### config.mk
export PLATFORM = ihp-sg13g2
export DESIGN_NAME = uart_tx_arbiter
export DESIGN_NICKNAME = d
export VERILOG_FILES = /design/src/rtl/uart_tx_arbiter.sv
export SDC_FILE = /design/constraint.sdc
export NUM_CORES = 1
export LEC_CHECK = 0
export BUFFER_PORTS_ARGS = -buffer_cell sg13g2_buf_4
export CELL_PAD_IN_SITES_DETAIL_PLACEMENT = 1
export CELL_PAD_IN_SITES_GLOBAL_PLACEMENT = 2
export CORE_MARGIN = 24
export CORE_UTILIZATION = 33
export DETAILED_ROUTE_END_ITERATION = 12
export PLACE_DENSITY_LB_ADDON = 0.1
export SYNTH_ARGS = -nofsm -noshare
export SYNTH_HDL_FRONTEND = slang
export SYNTH_SLANG_ARGS = --single-unit
### constraint.sdc
create_clock -name clk_i -period 2.7 [get_ports clk_i]
set_input_delay 0.54 -clock clk_i [delete_from_list [all_inputs] [get_ports clk_i]]
set_output_delay 0.54 -clock clk_i [all_outputs]
set_load 0.01 [all_outputs]
### src/rtl/uart_tx_arbiter.sv
// Round-robin arbiter sharing one uart_tx among N_REQ byte sources; UART_ARB_GUARD_EN adds GUARD_CYCLES idle clocks per frame.
// Latency valid->ready 1 cycle, ->tx_start 2 cycles; no new grant until tx_done_tick_i (plus guard).
module uart_tx_arbiter #(
    parameter int N_REQ        = 4,
    parameter int GUARD_CYCLES = 16
) (
    input  logic               clk_i,
    input  logic               rstn_i,
    input  logic [N_REQ-1:0]   req_valid_i,
    input  logic [8*N_REQ-1:0] req_data_i,
    output logic [N_REQ-1:0]   req_ready_o,
    output logic [N_REQ-1:0]   grant_o,
    output logic               tx_start_o,
    output logic [7:0]         tx_din_o,
    input  logic               tx_done_tick_i,
    output logic               busy_o
);
    localparam int LW = $clog2(N_REQ);

    localparam logic [2:0] ST_IDLE      = 3'd0;
    localparam logic [2:0] ST_ACCEPT    = 3'd1;
    localparam logic [2:0] ST_START     = 3'd2;
    localparam logic [2:0] ST_WAIT_DONE = 3'd3;
`ifdef UART_ARB_GUARD_EN
    localparam logic [2:0] ST_GUARD     = 3'd4;
    localparam int         CW           = $clog2(GUARD_CYCLES + 1);
`endif

    if (N_REQ < 2 || N_REQ > 8) begin : g_bad_n_req
        $error("uart_tx_arbiter: N_REQ must be in 2..8");
    end
    if (GUARD_CYCLES < 1) begin : g_bad_guard
        $error("uart_tx_arbiter: GUARD_CYCLES must be >= 1");
    end

    logic [2:0]       r_state;
    logic [N_REQ-1:0] r_grant;
    logic [LW-1:0]    r_win;
    logic [LW-1:0]    r_last;
    logic [7:0]       r_din;

    logic [7:0]       w_bytes [N_REQ];
    logic             w_any;
    logic [LW-1:0]    w_win;
    logic [LW-1:0]    w_cand;
    logic [N_REQ-1:0] w_onehot;

    for (genvar g = 0; g < N_REQ; g++) begin : g_bytes
        assign w_bytes[g] = req_data_i[8*g +: 8];
    end

    // Scan from farthest to nearest so the candidate just after r_last wins.
    always_comb begin
        w_any  = 1'b0;
        w_win  = r_last;
        w_cand = r_last;
        for (int i = N_REQ; i >= 1; i--) begin
            w_cand = LW'((int'(r_last) + i) % N_REQ);
            if (req_valid_i[w_cand]) begin
                w_any = 1'b1;
                w_win = w_cand;
            end
        end
    end

    assign w_onehot = N_REQ'(1) << w_win;

`ifdef UART_ARB_GUARD_EN
    logic [CW-1:0] r_cnt;

    always_ff @(posedge clk_i or negedge rstn_i) begin
        if (!rstn_i) begin
            r_cnt <= '0;
        end else if (r_state == ST_WAIT_DONE && tx_done_tick_i) begin
            r_cnt <= CW'(GUARD_CYCLES - 1);
        end else if (r_state == ST_GUARD && r_cnt != '0) begin
            r_cnt <= r_cnt - CW'(1);
        end
    end
`endif

    always_ff @(posedge clk_i or negedge rstn_i) begin
        if (!rstn_i) begin
            r_state <= ST_IDLE;
            r_grant <= '0;
            r_win   <= '0;
            r_last  <= LW'(N_REQ - 1);
            r_din   <= '0;
        end else begin
            case (r_state)
                ST_IDLE: begin
                    if (w_any) begin
                        r_grant <= w_onehot;
                        r_win   <= w_win;
                        r_state <= ST_ACCEPT;
                    end
                end
                ST_ACCEPT: begin
                    // A requester that withdrew valid loses the grant without moving the pointer.
                    if (req_valid_i[r_win]) begin
                        r_din   <= w_bytes[r_win];
                        r_last  <= r_win;
                        r_state <= ST_START;
                    end else begin
                        r_grant <= '0;
                        r_state <= ST_IDLE;
                    end
                end
                ST_START: begin
                    r_state <= ST_WAIT_DONE;
                end
                ST_WAIT_DONE: begin
                    if (tx_done_tick_i) begin
                        r_grant <= '0;
`ifdef UART_ARB_GUARD_EN
                        r_state <= ST_GUARD;
`else
                        r_state <= ST_IDLE;
`endif
                    end
                end
`ifdef UART_ARB_GUARD_EN
                ST_GUARD: begin
                    if (r_cnt == '0) begin
                        r_state <= ST_IDLE;
                    end
                end
`endif
                default: begin
                    r_state <= ST_IDLE;
                end
            endcase
        end
    end

    assign req_ready_o = (r_state == ST_ACCEPT) ? r_grant : '0;
    assign grant_o     = r_grant;
    assign tx_start_o  = (r_state == ST_START);
    assign tx_din_o    = r_din;
    assign busy_o      = (r_state != ST_IDLE);

endmodule

* Word-level counts from Yosys, hierarchy flattened
Cells that the tools add are included.
Operators by class: $add $sub $neg 4, $lt $le $gt $ge 6, equal/unequal tests 6, shifts and indexed selects 1, multiplexer cells 30, bitwise gates (word level) 1, reductions and logical operators 7
Operators by type and width (number):
- $bmux 8 s2 | 1
- $mux 4 | 4
- $mux 8 | 2
- $lt 2x3->1 const B | 5
- $pmux 3 s4 | 1
- $pmux 4 s3 | 1
- $bmux 1 s2 | 5
- $mux 2 | 5
- $mux 1 | 9
- $eq 3x2->1 const B | 2
- $mux 3 | 2
- $ne 2x2->1 const B | 3
- $reduce_and 2->1 | 3
- $reduce_bool 3->1 | 2
- $add 2x1->2 const B | 2
- $add 2x2->2 const B | 2
- $reduce_and 4->1 | 1
- $shl 1x2->4 const A | 1
- $eq 3x1->1 const B | 1
- $ge 3x3->1 const B | 1
- $logic_not 3->1 | 1
- $not 2->3 | 1
Word-level totals: flip-flop bits (word level) 19, input port bits 39, output and inout bits 18, logic and storage cells 60

* Longest topological paths before layout
Gate-level depths: netlist of run 1.
depth after elaboration 10, mapped depth 5, depth with buffers taken out 5

* Worst setup path before layout of run 1
OpenSTA, ideal clock, no wires.
kind input port to flip-flop, from in req_valid_i[3], to reg r_din[0], in the netlist tx_din_o[0], library setup time 0.122 ns, arrival 1.036 ns, data required time 2.578 ns, setup slack 1.542 ns, stages 4, path buffers 1, cells stage by stage mux4_1 nand2_2 buf_8 mux2_1
Between the ends: cells in the longest elaborated chain, start to end 3
Ends and longest elaborated chain:
- start: declaration | RTL line 9 | input logic [N_REQ-1:0] req_valid_i,
- $bmux 1 s2 | RTL line 100 | if (req_valid_i[r_win]) begin
- $mux 1 (implied by the code) | RTL line 100
- $reduce_and 2->1 (no line)
- end signal: assignment | RTL line 101 | r_din <= w_bytes[r_win];
- end: declaration | RTL line 40 | logic [7:0] r_din;
No other way between the ends. The select of a mux whose other input is x is not followed. A chain may end at the register's enable or synchronous reset.

* Worst setup path after layout of run 1
from reg r_state[0], to out req_ready_o[1]
Between the ends: cells in the longest elaborated chain, start to end 2
Ends and longest elaborated chain:
- start: declaration | RTL line 36 | logic [2:0] r_state;
- start signal: assignment | RTL line 84 | r_state <= ST_IDLE;
- start signal: assignment | RTL line 95 | r_state <= ST_ACCEPT;
- start signal: assignment | RTL line 103 | r_state <= ST_START;
- $eq 3x1->1 | RTL line 136 | assign req_ready_o = (r_state == ST_ACCEPT) ? r_grant : '0;
- $mux 4 | RTL line 136
- end: declaration | RTL line 11 | output logic [N_REQ-1:0] req_ready_o,
No other way between the ends.

==> out/results.env, run 1 <==
DRIVE_ABOVE_1_SHARE_PCT=38.8
GLOBALROUTEMETAL2UTIL_PCT=12.4
CRITICAL_PATH_PEAK_FANOUT=7
FIN_SETUP_TNS_NS=0
WIRE_LENGTH_OF_THE_FIRST_GLOBAL_ROUTING_PASS_UM=8500
FINALMAXSLEWVIOLATIONS=0
DRT.ANTENNA.VIOLATING_NETS=0
TOP_USAGE_LAYER='Metal2'
SYNTH_FLOP_TYPE='dfrbpq_1'
WORSTREGTOREGCELLS=4
ROUTABILITYCONGESTION=0.531
CELLLEAKAGEPOWER_nW=177
DETAILROUTE.VIA_COUNT=961
DIE_HEIGHT_UM=125
VIAS_PER_CELL=5.82
IR_DROP_mV=4.49
TIMING.FMAX_MHz=708
METAL3WIRELENGTH_UM=2410
LARGEST_FAMILY_OF_LOGIC_CELLS_BY_SYNTHESIZED_AREA='multiplexers'
SYNTH_AREA_UM2=1980
SYNTH.DISTINCT_CELLS=25
POWER_PER_CELL_AREA_nW_PER_UM2=464
GRT_UTIL_METAL4_PCT=0
TIMING_WORST_SETUP_PATH_TYPE='flop to output port'
SEQ_AREA_FRAC_SYNTH_PCT=44.5
SYNTH-COMPOUND-AREA-SHARE_PCT=7.24
CTS_BUFFERS=5
FINAL_CRITICAL_DELAY_INCLUDING_SETUP_AND_EXTERNAL_DELAYS_NS=1.41
DR_WL_METAL4_UM=25
TIMING.CRITICAL_PATH.ARRIVAL_NS=0.87
YOSYS.AREA_SHARE.SIMPLE_PCT=19.0
CRITICAL_PATH_REQUIRED_NS=2.16
INSTANCES_NO_FILL=165
NETLIST_INSTANCES=98
SYNTH_FP_NETS=137
GRT_USE_METAL3_PCT=8.12
NUMBER_OF_ANTENNA_REPAIR_DIODES=0
IO-PIN-COUNT=57
MIN_PERIOD_OVER_PERIOD_PCT=52.3
FINAL_HOLD_VIOL_COUNT=0
GROUTE.USAGE.OVERALL_PCT=5.01
DRV_FANOUT=0
SKEW_NS=0.00258
NUM-NETS-FINAL=204
PLACED_CELLS=158
DETAIL_ROUTE.WIRELENGTH.METAL2_UM=2920
CTS_SETUP_BUFFERS=0
AREA.GROWTH.SYNTH_TO_FINAL_PCT=45.6
DRV_CAP=0
INITIAL_UTILIZATION_PCT=35.7
CTS_SINKS=18
STANDARD_CELL_ROWS=19
DETAIL_ROUTE.WL_PER_CELL_UM=32.5
MAX_SLEW_MARGIN_PCT=87.4
CTS_TREE='built'
DRT_FIRST_PASS_ITERS=4
GRT_SETUP_UNREPAIRED='no'
CLKTRANSATPATHREGS_NS=0.04
FINALSETUPVIOLATIONS=0
FP.DIEW_UM=125
YOSYS-MUX-AREA-FRACTION_PCT=25.6
SYN-MEAN-INSTANCE-AREA_UM2=20.2
TAP_CELL_INSTANCE_COUNT=0
OVERFLOW_LEFT_AFTER_GLOBAL_ROUTING=0
YOSYS.AREA_SHARE.XOR_XNOR_PCT=0
LATER_PIN_CLOCK_LATENCY_IN_THE_SKEW_REPORT_NS=0.19
YS.WARNINGS.COUNT=1
PIN_COUNT_OF_THE_BIGGEST_NET_ENTERING_GLOBAL_ROUTING=9
DETAILEDPLACEMENTHPWL_UM=4630
CTSHOLDBUFFERS=0
FIRST_GLOBAL_VIAS=1162
SYNTH-SEQ-CELLS=18
KIND_OF_END_POINT_OF_THE_CRITICAL_PATH='output port'
ROUTED_WIRELENGTH_UM=5360
HOLD_PATH_DEPTH=2
CTS_MAX_PATH_BUFFERS=2
INITIALDRTVIOLATIONCOUNT=56
FIN_HOLD_WS_NS=0.314
FP.DIEAREA_UM2=15700
RUN_STATUS='finished, final reports clean'
HOLDCRITPATHCLASS='flop to flop'
WORST-SLEW-PIN-TRANSITION_NS=0.315
CORE_UM2=5550
POSTLAYOUTCOREUTIL_PCT=51.9
START_KIND='flop'
GATES_RESIZED_CTS_REPAIR=0
PLACEMENT.IO_BUFFERS=56
CTS.HTREE.LEVELS=2
GRT_ANTENNA_BEFORE_REPAIR=0
DRC=0
ROOT_BUFFER='buf_4'
## layout make-up
cell class                 instances  area (um2)
fill                             362        2670
multi-input combinational         72        1030
sequential                        18         882
timing repair buffer              63         864
clock buffer                       5        72.6
inverter                           5        27.2
clock inverter                     2        10.9
## cells in the mapped netlist, types with 2 or more instances
cell	instances	area, um2
and2_1	5	45.4
nand4_1	6	65.3
or4_1	2	29.0
dfrbpq_1	18	882
nor2b_1	2	18.1
mux4_1	9	343
inv_1	5	27.2
nand3_1	2	18.1
and3_1	2	25.4
nor2_1	6	43.5
a21oi_1	2	18.1
o21ai_1	11	99.8
mux2_1	9	163
nand2_1	6	43.5
nand2b_1	3	27.2
## stage by stage
stage | area, um2 | power (W) | worst slack, ns
after floorplan | 1980 | 0.000977 | 1.54
after global placement | 2800 | 0.00121 | 1.27
after detailed placement | 2800 | 0.00122 | 1.24
after CTS | 2880 | 0.00135 | 1.26
after global routing | 2880 | 0.00143 | 1.20
final | 2880 | 0.00134 | 1.29
## flip-flops by register name, summed over array words and instances (netlist names)
signal and count:
r_state 2, grant_o 4, tx_din_o 8, r_last 2
r_win 2
## critical path: stages (launching register included)
cell      delay [ns]
dfrbpq_1        0.23
nor2b_2         0.23
and2_1          0.13
buf_4           0.09
## final timing paths
check	from	slack [ns]	end
setup / recovery	r_state[0]	1.29	req_ready_o[1]
hold / removal	grant_o[3]	0.31	grant_o[3]
setup reg to reg	r_win[0]	1.41	tx_din_o[5]
hold reg to reg	grant_o[3]	0.31	grant_o[3]
max in group asynchronous	rstn_i	1.87	r_state[0]
min in group asynchronous	rstn_i	0.55	r_last[1]
## cells in the final DEF (no fill, tap or decap), types with 3 or more instances in the layout
cell type / netlist / routed
inv_1: 5 / 7
buf_1: 1 / 7
mux2_1: 9 / 9
nand2_1: 6 / 6
and2_1: 5 / 5
nor2_1: 6 / 6
dfrbpq_1: 18 / 18
nand4_1: 6 / 6
mux4_1: 9 / 9
o21ai_1: 11 / 11
buf_4: 1 / 61
nand2b_1: 3 / 3
## cells by family after synthesis
kind of cell | count (synthesis)
mux | 18
flops | 18
buf+inv | 8
simple gates | 39
compound gates | 15
## power breakdown
group          switching, W  internal, W
Combinational      0.000218     0.000355
Clock             0.0000638    0.0000702
Sequential        0.0000879     0.000540
Total              0.000370     0.000966
## metal layers
metal,vias up,part of all wire [%]
Metal5,-,0
Metal4,0,0.47
Metal3,8,45
Metal2,429,54
Metal1,524,-
Note: power is estimated with default switching activity, not from simulation.
==> inputs of run 2 (changes only) <==
Settings changed: CORE_UTILIZATION 33 to 27.
Clock period 2.7 ns to 1.2 ns, I/O delays scaled along.
==> run 2 against run 1 <==
  * Cell area rose by 1.1%
  * Register-to-register slack got worse by 1.2 ns
  * Global-route usage fell by 0.86 points
  * Routed wire length fell by 0.80%
  * Critical path type unchanged
  * Critical path depth did not move
  * Non-clock buffer count rose by 2
  * Critical endpoint is now req_ready_o[3]
==> out/results.env, run 2 (same netlist as run 1, synthesis figures left out) <==
AREA.GROWTH.SYNTH_TO_FINAL_PCT=47.2
LATER_PIN_CLOCK_LATENCY_IN_THE_SKEW_REPORT_NS=0.18
INITIALDRTVIOLATIONCOUNT=30
KIND_OF_END_POINT_OF_THE_CRITICAL_PATH='output port'
CRITICAL_PATH_REQUIRED_NS=0.96
CELLLEAKAGEPOWER_nW=270
MIN_PERIOD_OVER_PERIOD_PCT=91.6
GATES_RESIZED_CTS_REPAIR=0
HOLDCRITPATHCLASS='input port to asynchronous set/reset pin'
FINALSETUPVIOLATIONS=0
DRV_CAP=0
MAXIMUM_CELL_STAGE_DELAY_ALONG_THE_CRITICAL_PATH_NS=0.23
TIMING.CRITICAL_PATH.BUF_INV=1
RUN_STATUS='finished, final reports clean'
CTS_MAX_PATH_BUFFERS=2
POWER_PER_CELL_AREA_nW_PER_UM2=1040
CTS_TREE='built'
FILLER_CELL_COUNT=491
FP.DIEW_UM=134
DRC=0
MULTI_INPUT_AREA_UM2=1030
FIN_SETUP_TNS_NS=0
GRT_ANTENNA_BEFORE_REPAIR=0
TIMING.CRITICAL_PATH.ARRIVAL_NS=0.86
CTS_SETUP_BUFFERS=0
DRT.ANTENNA.VIOLATING_NETS=0
WIRE_LENGTH_OF_THE_FIRST_GLOBAL_ROUTING_PASS_UM=7860
SKEW_NS=0.00303
WORST-SLEW-PIN-TRANSITION_NS=0.266
GRT_SETUP_UNREPAIRED='no'
COMMONEST_NON_FILL_NON_TAP_CELL_IN_THE_LAYOUT='buf_4'
TIMING_WORST_SETUP_PATH_TYPE='flop to output port'
FIRST_GLOBAL_VIAS=1060
CLKTRANSATPATHREGS_NS=0.04
CRITICAL_PATH_PEAK_FANOUT=7
PIN_COUNT_OF_THE_BIGGEST_NET_ENTERING_GLOBAL_ROUTING=9
INITIAL_UTILIZATION_PCT=27.9
CTS_SINKS=18
IO-PIN-COUNT=57
DRT_FIRST_PASS_ITERS=3
DRIVE_ABOVE_1_SHARE_PCT=39.5
VIAS_PER_CELL=5.59
CRITPATHTOPFAMILY='simple AND/OR/NAND/NOR gates'
GROUTE.USAGE.OVERALL_PCT=4.15
LARGEST_REGISTER_FFS=8
DETAILEDPLACEMENTHPWL_UM=4620
DIE_HEIGHT_UM=134
CTS.HTREE.LEVELS=2
DETAILROUTE.VIA_COUNT=934
ROUTABILITYCONGESTION=0.524
NUMBER_OF_ANTENNA_REPAIR_DIODES=0
TIMING.FMAX_MHz=910
PLACEMENT.IO_BUFFERS=56
ROOT_BUFFER='buf_4'
FINALMAXSLEWVIOLATIONS=0
FINAL-SEQ-AREA_UM2=882
TIMING.CRITICAL_PATH.CELLS='nor2b_2 > and2_1 > buf_4'
LAYOUT.CELLS.MOST_COMMON_LIST='buf_4 (61), dfrbpq_1 (18), o21ai_1 (11)'
DRV_FANOUT=0
NUM-NETS-FINAL=206
IR_DROP_mV=4.28
DETAIL_ROUTE.WL_PER_CELL_UM=31.8
START_KIND='flop'
FP.DIEAREA_UM2=17900
FINAL_HOLD_VIOL_COUNT=0
TAP_CELL_INSTANCE_COUNT=0
OVERFLOW_LEFT_AFTER_GLOBAL_ROUTING=0
ROUTED_WIRELENGTH_UM=5320
POSTLAYOUTCOREUTIL_PCT=41.0
CTSHOLDBUFFERS=0
FINAL_CRITICAL_DELAY_INCLUDING_SETUP_AND_EXTERNAL_DELAYS_NS=1.10
CORE_UM2=7110
STANDARD_CELL_ROWS=22
MAX_SLEW_MARGIN_PCT=89.4
CP_SLOWEST_CELL='dfrbpq_1'
CTS_BUFFERS=5
[run 2: cell count changes in the layout (fill, tap and decap cells not counted), sizes merged]
cell / previous run / this run
buf: 68 / 70
[run 2: final timing paths]
check | start | end | slack, ns | cells after the start
max | r_state[0] | req_ready_o[3] | 0.10 | 3
min | rstn_i | grant_o[1] | 0.26 | 1
max reg2reg | r_state[0] | grant_o[1] | 0.18 | 4
min reg2reg | grant_o[0] | grant_o[0] | 0.31 | 2
max in group asynchronous | rstn_i | tx_din_o[5] | 0.66 | 2
min in group clk_i | tx_done_tick_i | r_state[0] | 0.27 | 3
[run 2: layer usage]
metal	track usage (%)	vias up	share of wire, %	routed length, um
Metal1	-	529	-	-
Metal4	0	0	0	0
Metal5	0	-	0	0
Metal3	6.26	0	42	2230
Metal2	10.9	405	58	3090
[run 2: worst reg2reg max path, delay by kind of cell (launching register included)]
| family | cells | stage delay, ns |
|---|---|---|
| flops | 1 | 0.23 |
| compound gates | 1 | 0.06 |
| simple gates | 3 | 0.62 |
[run 2: report_power, final]
group          internal, W  switching [W]
Sequential         0.00122       0.000174
Combinational     0.000831       0.000514
Clock             0.000158       0.000133
Total              0.00220       0.000821
[run 2: per-stage QoR]
step	std cells	cell area, um2	hold slack, ns	setup WS (ns)	total power [W]
after global routing	167	2910	0.243	0.00526	0.00323
after CTS	167	2910	0.253	0.0728	0.00308
after floorplan	98	1980	0.291	0.285	0.00220
after detailed placement	160	2830	0.303	0.136	0.00278
final	167	2910	0.258	0.101	0.00303
after global placement	160	2830	0.304	0.172	0.00277
[run 2: area by class of cell]
cell class | count | share of cell area, %
clock buffer | 5 | 2.49
clock inverter | 2 | 0.374
inverter | 5 | 0.934
multi-input combinational | 72 | 35.2
sequential | 18 | 30.3
timing repair buffer | 65 | 30.8
==> inputs of run 3 (changes only) <==
Settings changed: PLACE_DENSITY from default to 0.83, PLACE_DENSITY_LB_ADDON 0.1 to default.
==> run 3 against run 2 <==
  * Via count rose by 3.9%
  * Flip-flop and latch count did not move
  * Die area did not move
  * Cell area fell by 0.56%
  * Worst hold slack improved by 0.0043 ns
  * Setup slack improved by 0.0042 ns
  * First-iteration DRC count rose by 73%
  * Combinational power barely moved
  * Sequential power barely moved
  * Highest routed layer is now Metal4
==> out/results.env, run 3 (same netlist as run 1, synthesis figures left out) <==
FIN_SETUP_TNS_NS=0
FINAL_HOLD_VIOL_COUNT=0
PLACEMENT.IO_BUFFERS=56
GRT_SETUP_UNREPAIRED='no'
CRITPATHTOPFAMILY='simple AND/OR/NAND/NOR gates'
FP.DIEW_UM=134
TIMING.CRITICAL_PATH.ARRIVAL_NS=0.85
LAYOUT.CELLS.MOST_COMMON_LIST='buf_4 (61), dfrbpq_1 (18), o21ai_1 (11)'
POWER_PER_CELL_AREA_nW_PER_UM2=1040
CRITICAL_PATH_PEAK_FANOUT=7
DRT.ANTENNA.VIOLATING_NETS=0
MIN_PERIOD_OVER_PERIOD_PCT=91.2
TIMING_WORST_SETUP_PATH_TYPE='flop to output port'
FINALSETUPVIOLATIONS=0
IR_DROP_mV=6.97
MAX_SLEW_MARGIN_PCT=89.0
VIAS_PER_CELL=5.81
ROOT_BUFFER='buf_4'
CORE_UM2=7110
FINALINSTANCEAREA_UM2=2900
INITIALDRTVIOLATIONCOUNT=52
CTS_TREE='built'
DRIVE_ABOVE_1_SHARE_PCT=38.9
CTSHOLDBUFFERS=0
AREA.GROWTH.SYNTH_TO_FINAL_PCT=46.4
MAXIMUM_CELL_STAGE_DELAY_ALONG_THE_CRITICAL_PATH_NS=0.23
DETAILEDPLACEMENTHPWL_UM=4950
DR_WL_METAL4_UM=31
DRV_FANOUT=0
FP.DIEAREA_UM2=17900
NUM-NETS-FINAL=206
PLACED_AREA_UM2=2810
CELLLEAKAGEPOWER_nW=268
DRT_FIRST_PASS_ITERS=4
GRT_ANTENNA_BEFORE_REPAIR=0
TIMING.CRITICAL_PATH.BUF_INV=1
DETAIL_ROUTE.WIRELENGTH.METAL2_UM=3830
SKEW_NS=0.00318
CTS_SETUP_BUFFERS=0
GROUTE.USAGE.OVERALL_PCT=4.58
DETAIL_ROUTE.WL_PER_CELL_UM=34.4
HOLDCRITPATHCLASS='input port to asynchronous set/reset pin'
CLKTRANSATPATHREGS_NS=0.04
INITIAL_UTILIZATION_PCT=27.9
ROUTED_WIRELENGTH_UM=5740
WIRE_LENGTH_OF_THE_FIRST_GLOBAL_ROUTING_PASS_UM=8650
FINALMAXSLEWVIOLATIONS=0
CTS_BUFFERS=5
PIN_COUNT_OF_THE_BIGGEST_NET_ENTERING_GLOBAL_ROUTING=9
TOTALPOWERFINAL_W=0.00301
DRV_CAP=0
DRC=0
START_KIND='flop'
CTS.HTREE.LEVELS=2
NUMBER_OF_ANTENNA_REPAIR_DIODES=0
CTS_SINKS=18
CRITICAL_PATH_REQUIRED_NS=0.96
FILLER_CELL_COUNT=499
METAL3WIRELENGTH_UM=1890
GATES_RESIZED_CTS_REPAIR=0
LATER_PIN_CLOCK_LATENCY_IN_THE_SKEW_REPORT_NS=0.18
TIMING.FMAX_MHz=913
DETAILROUTE.VIA_COUNT=970
RUN_STATUS='finished, final reports clean'
FINAL_CRITICAL_DELAY_INCLUDING_SETUP_AND_EXTERNAL_DELAYS_NS=1.09
LARGEST_REGISTER_FFS=8
TAP_CELL_INSTANCE_COUNT=0
ROUTABILITYCONGESTION=0.480
IO-PIN-COUNT=57
COMMONEST_NON_FILL_NON_TAP_CELL_IN_THE_LAYOUT='buf_4'
DIE_HEIGHT_UM=134
STANDARD_CELL_ROWS=22
TIMING.CRITICAL_PATH.CELLS='nor2b_2 > and2_1 > buf_4'
OVERFLOW_LEFT_AFTER_GLOBAL_ROUTING=0
WORST-SLEW-PIN-TRANSITION_NS=0.275
CTS_MAX_PATH_BUFFERS=2
CP_SLOWEST_CELL='dfrbpq_1'
FIRST_GLOBAL_VIAS=1112
KIND_OF_END_POINT_OF_THE_CRITICAL_PATH='output port'
==> run 3: metrics by stage <==
step	util (%)	setup WS, ns	std cells	hold slack [ns]
after floorplan	-	0.285	98	0.291
after CTS	40.8	0.0800	167	0.262
after detailed placement	39.6	0.125	160	0.305
final	40.8	0.105	167	0.262
after global placement	39.6	0.131	160	0.300
after global routing	40.8	0.0153	167	0.256
==> run 3: layout make-up <==
type                       count  area [um2]  share of cell area, %
inverter                       5        27.2                  0.939
clock buffer                   5        72.6                   2.50
sequential                    18         882                   30.4
clock inverter                 2        10.9                  0.376
timing repair buffer          65         880                   30.4
multi-input combinational     72        1030                   35.4
==> run 3: worst reg2reg max path: stages (launching register included) <==
cell,delay (ns)
dfrbpq_1,0.27
mux4_1,0.29
nand2_2,0.05
buf_1,0.16
mux2_1,0.19
==> run 3: where the power goes <==
group | internal (W) | switching [W]
logic | 0.000807 | 0.000513
clock network | 0.000158 | 0.000138
registers | 0.00122 | 0.000181
total | 0.00218 | 0.000833
==> run 3: layer usage <==
metal | global-route usage, % | part of all wire (%)
Metal5 | 0 | 0
Metal4 | 0 | 0.54
Metal3 | 5.72 | 33
Metal2 | 13.5 | 67
==> run 3: worst paths after layout <==
kind / start / end / slack, ns / depth (start not counted)
worst min register to register: grant_o[0] / grant_o[0] / 0.31 / 2
max in group asynchronous: rstn_i / grant_o[0] / 0.66 / 2
worst max-delay path: r_state[0] / req_ready_o[2] / 0.11 / 3
worst min-delay path: rstn_i / r_last[1] / 0.26 / 1
worst max register to register: r_win[0] / tx_din_o[2] / 0.13 / 4
min in group clk_i: tx_done_tick_i / r_state[0] / 0.29 / 3
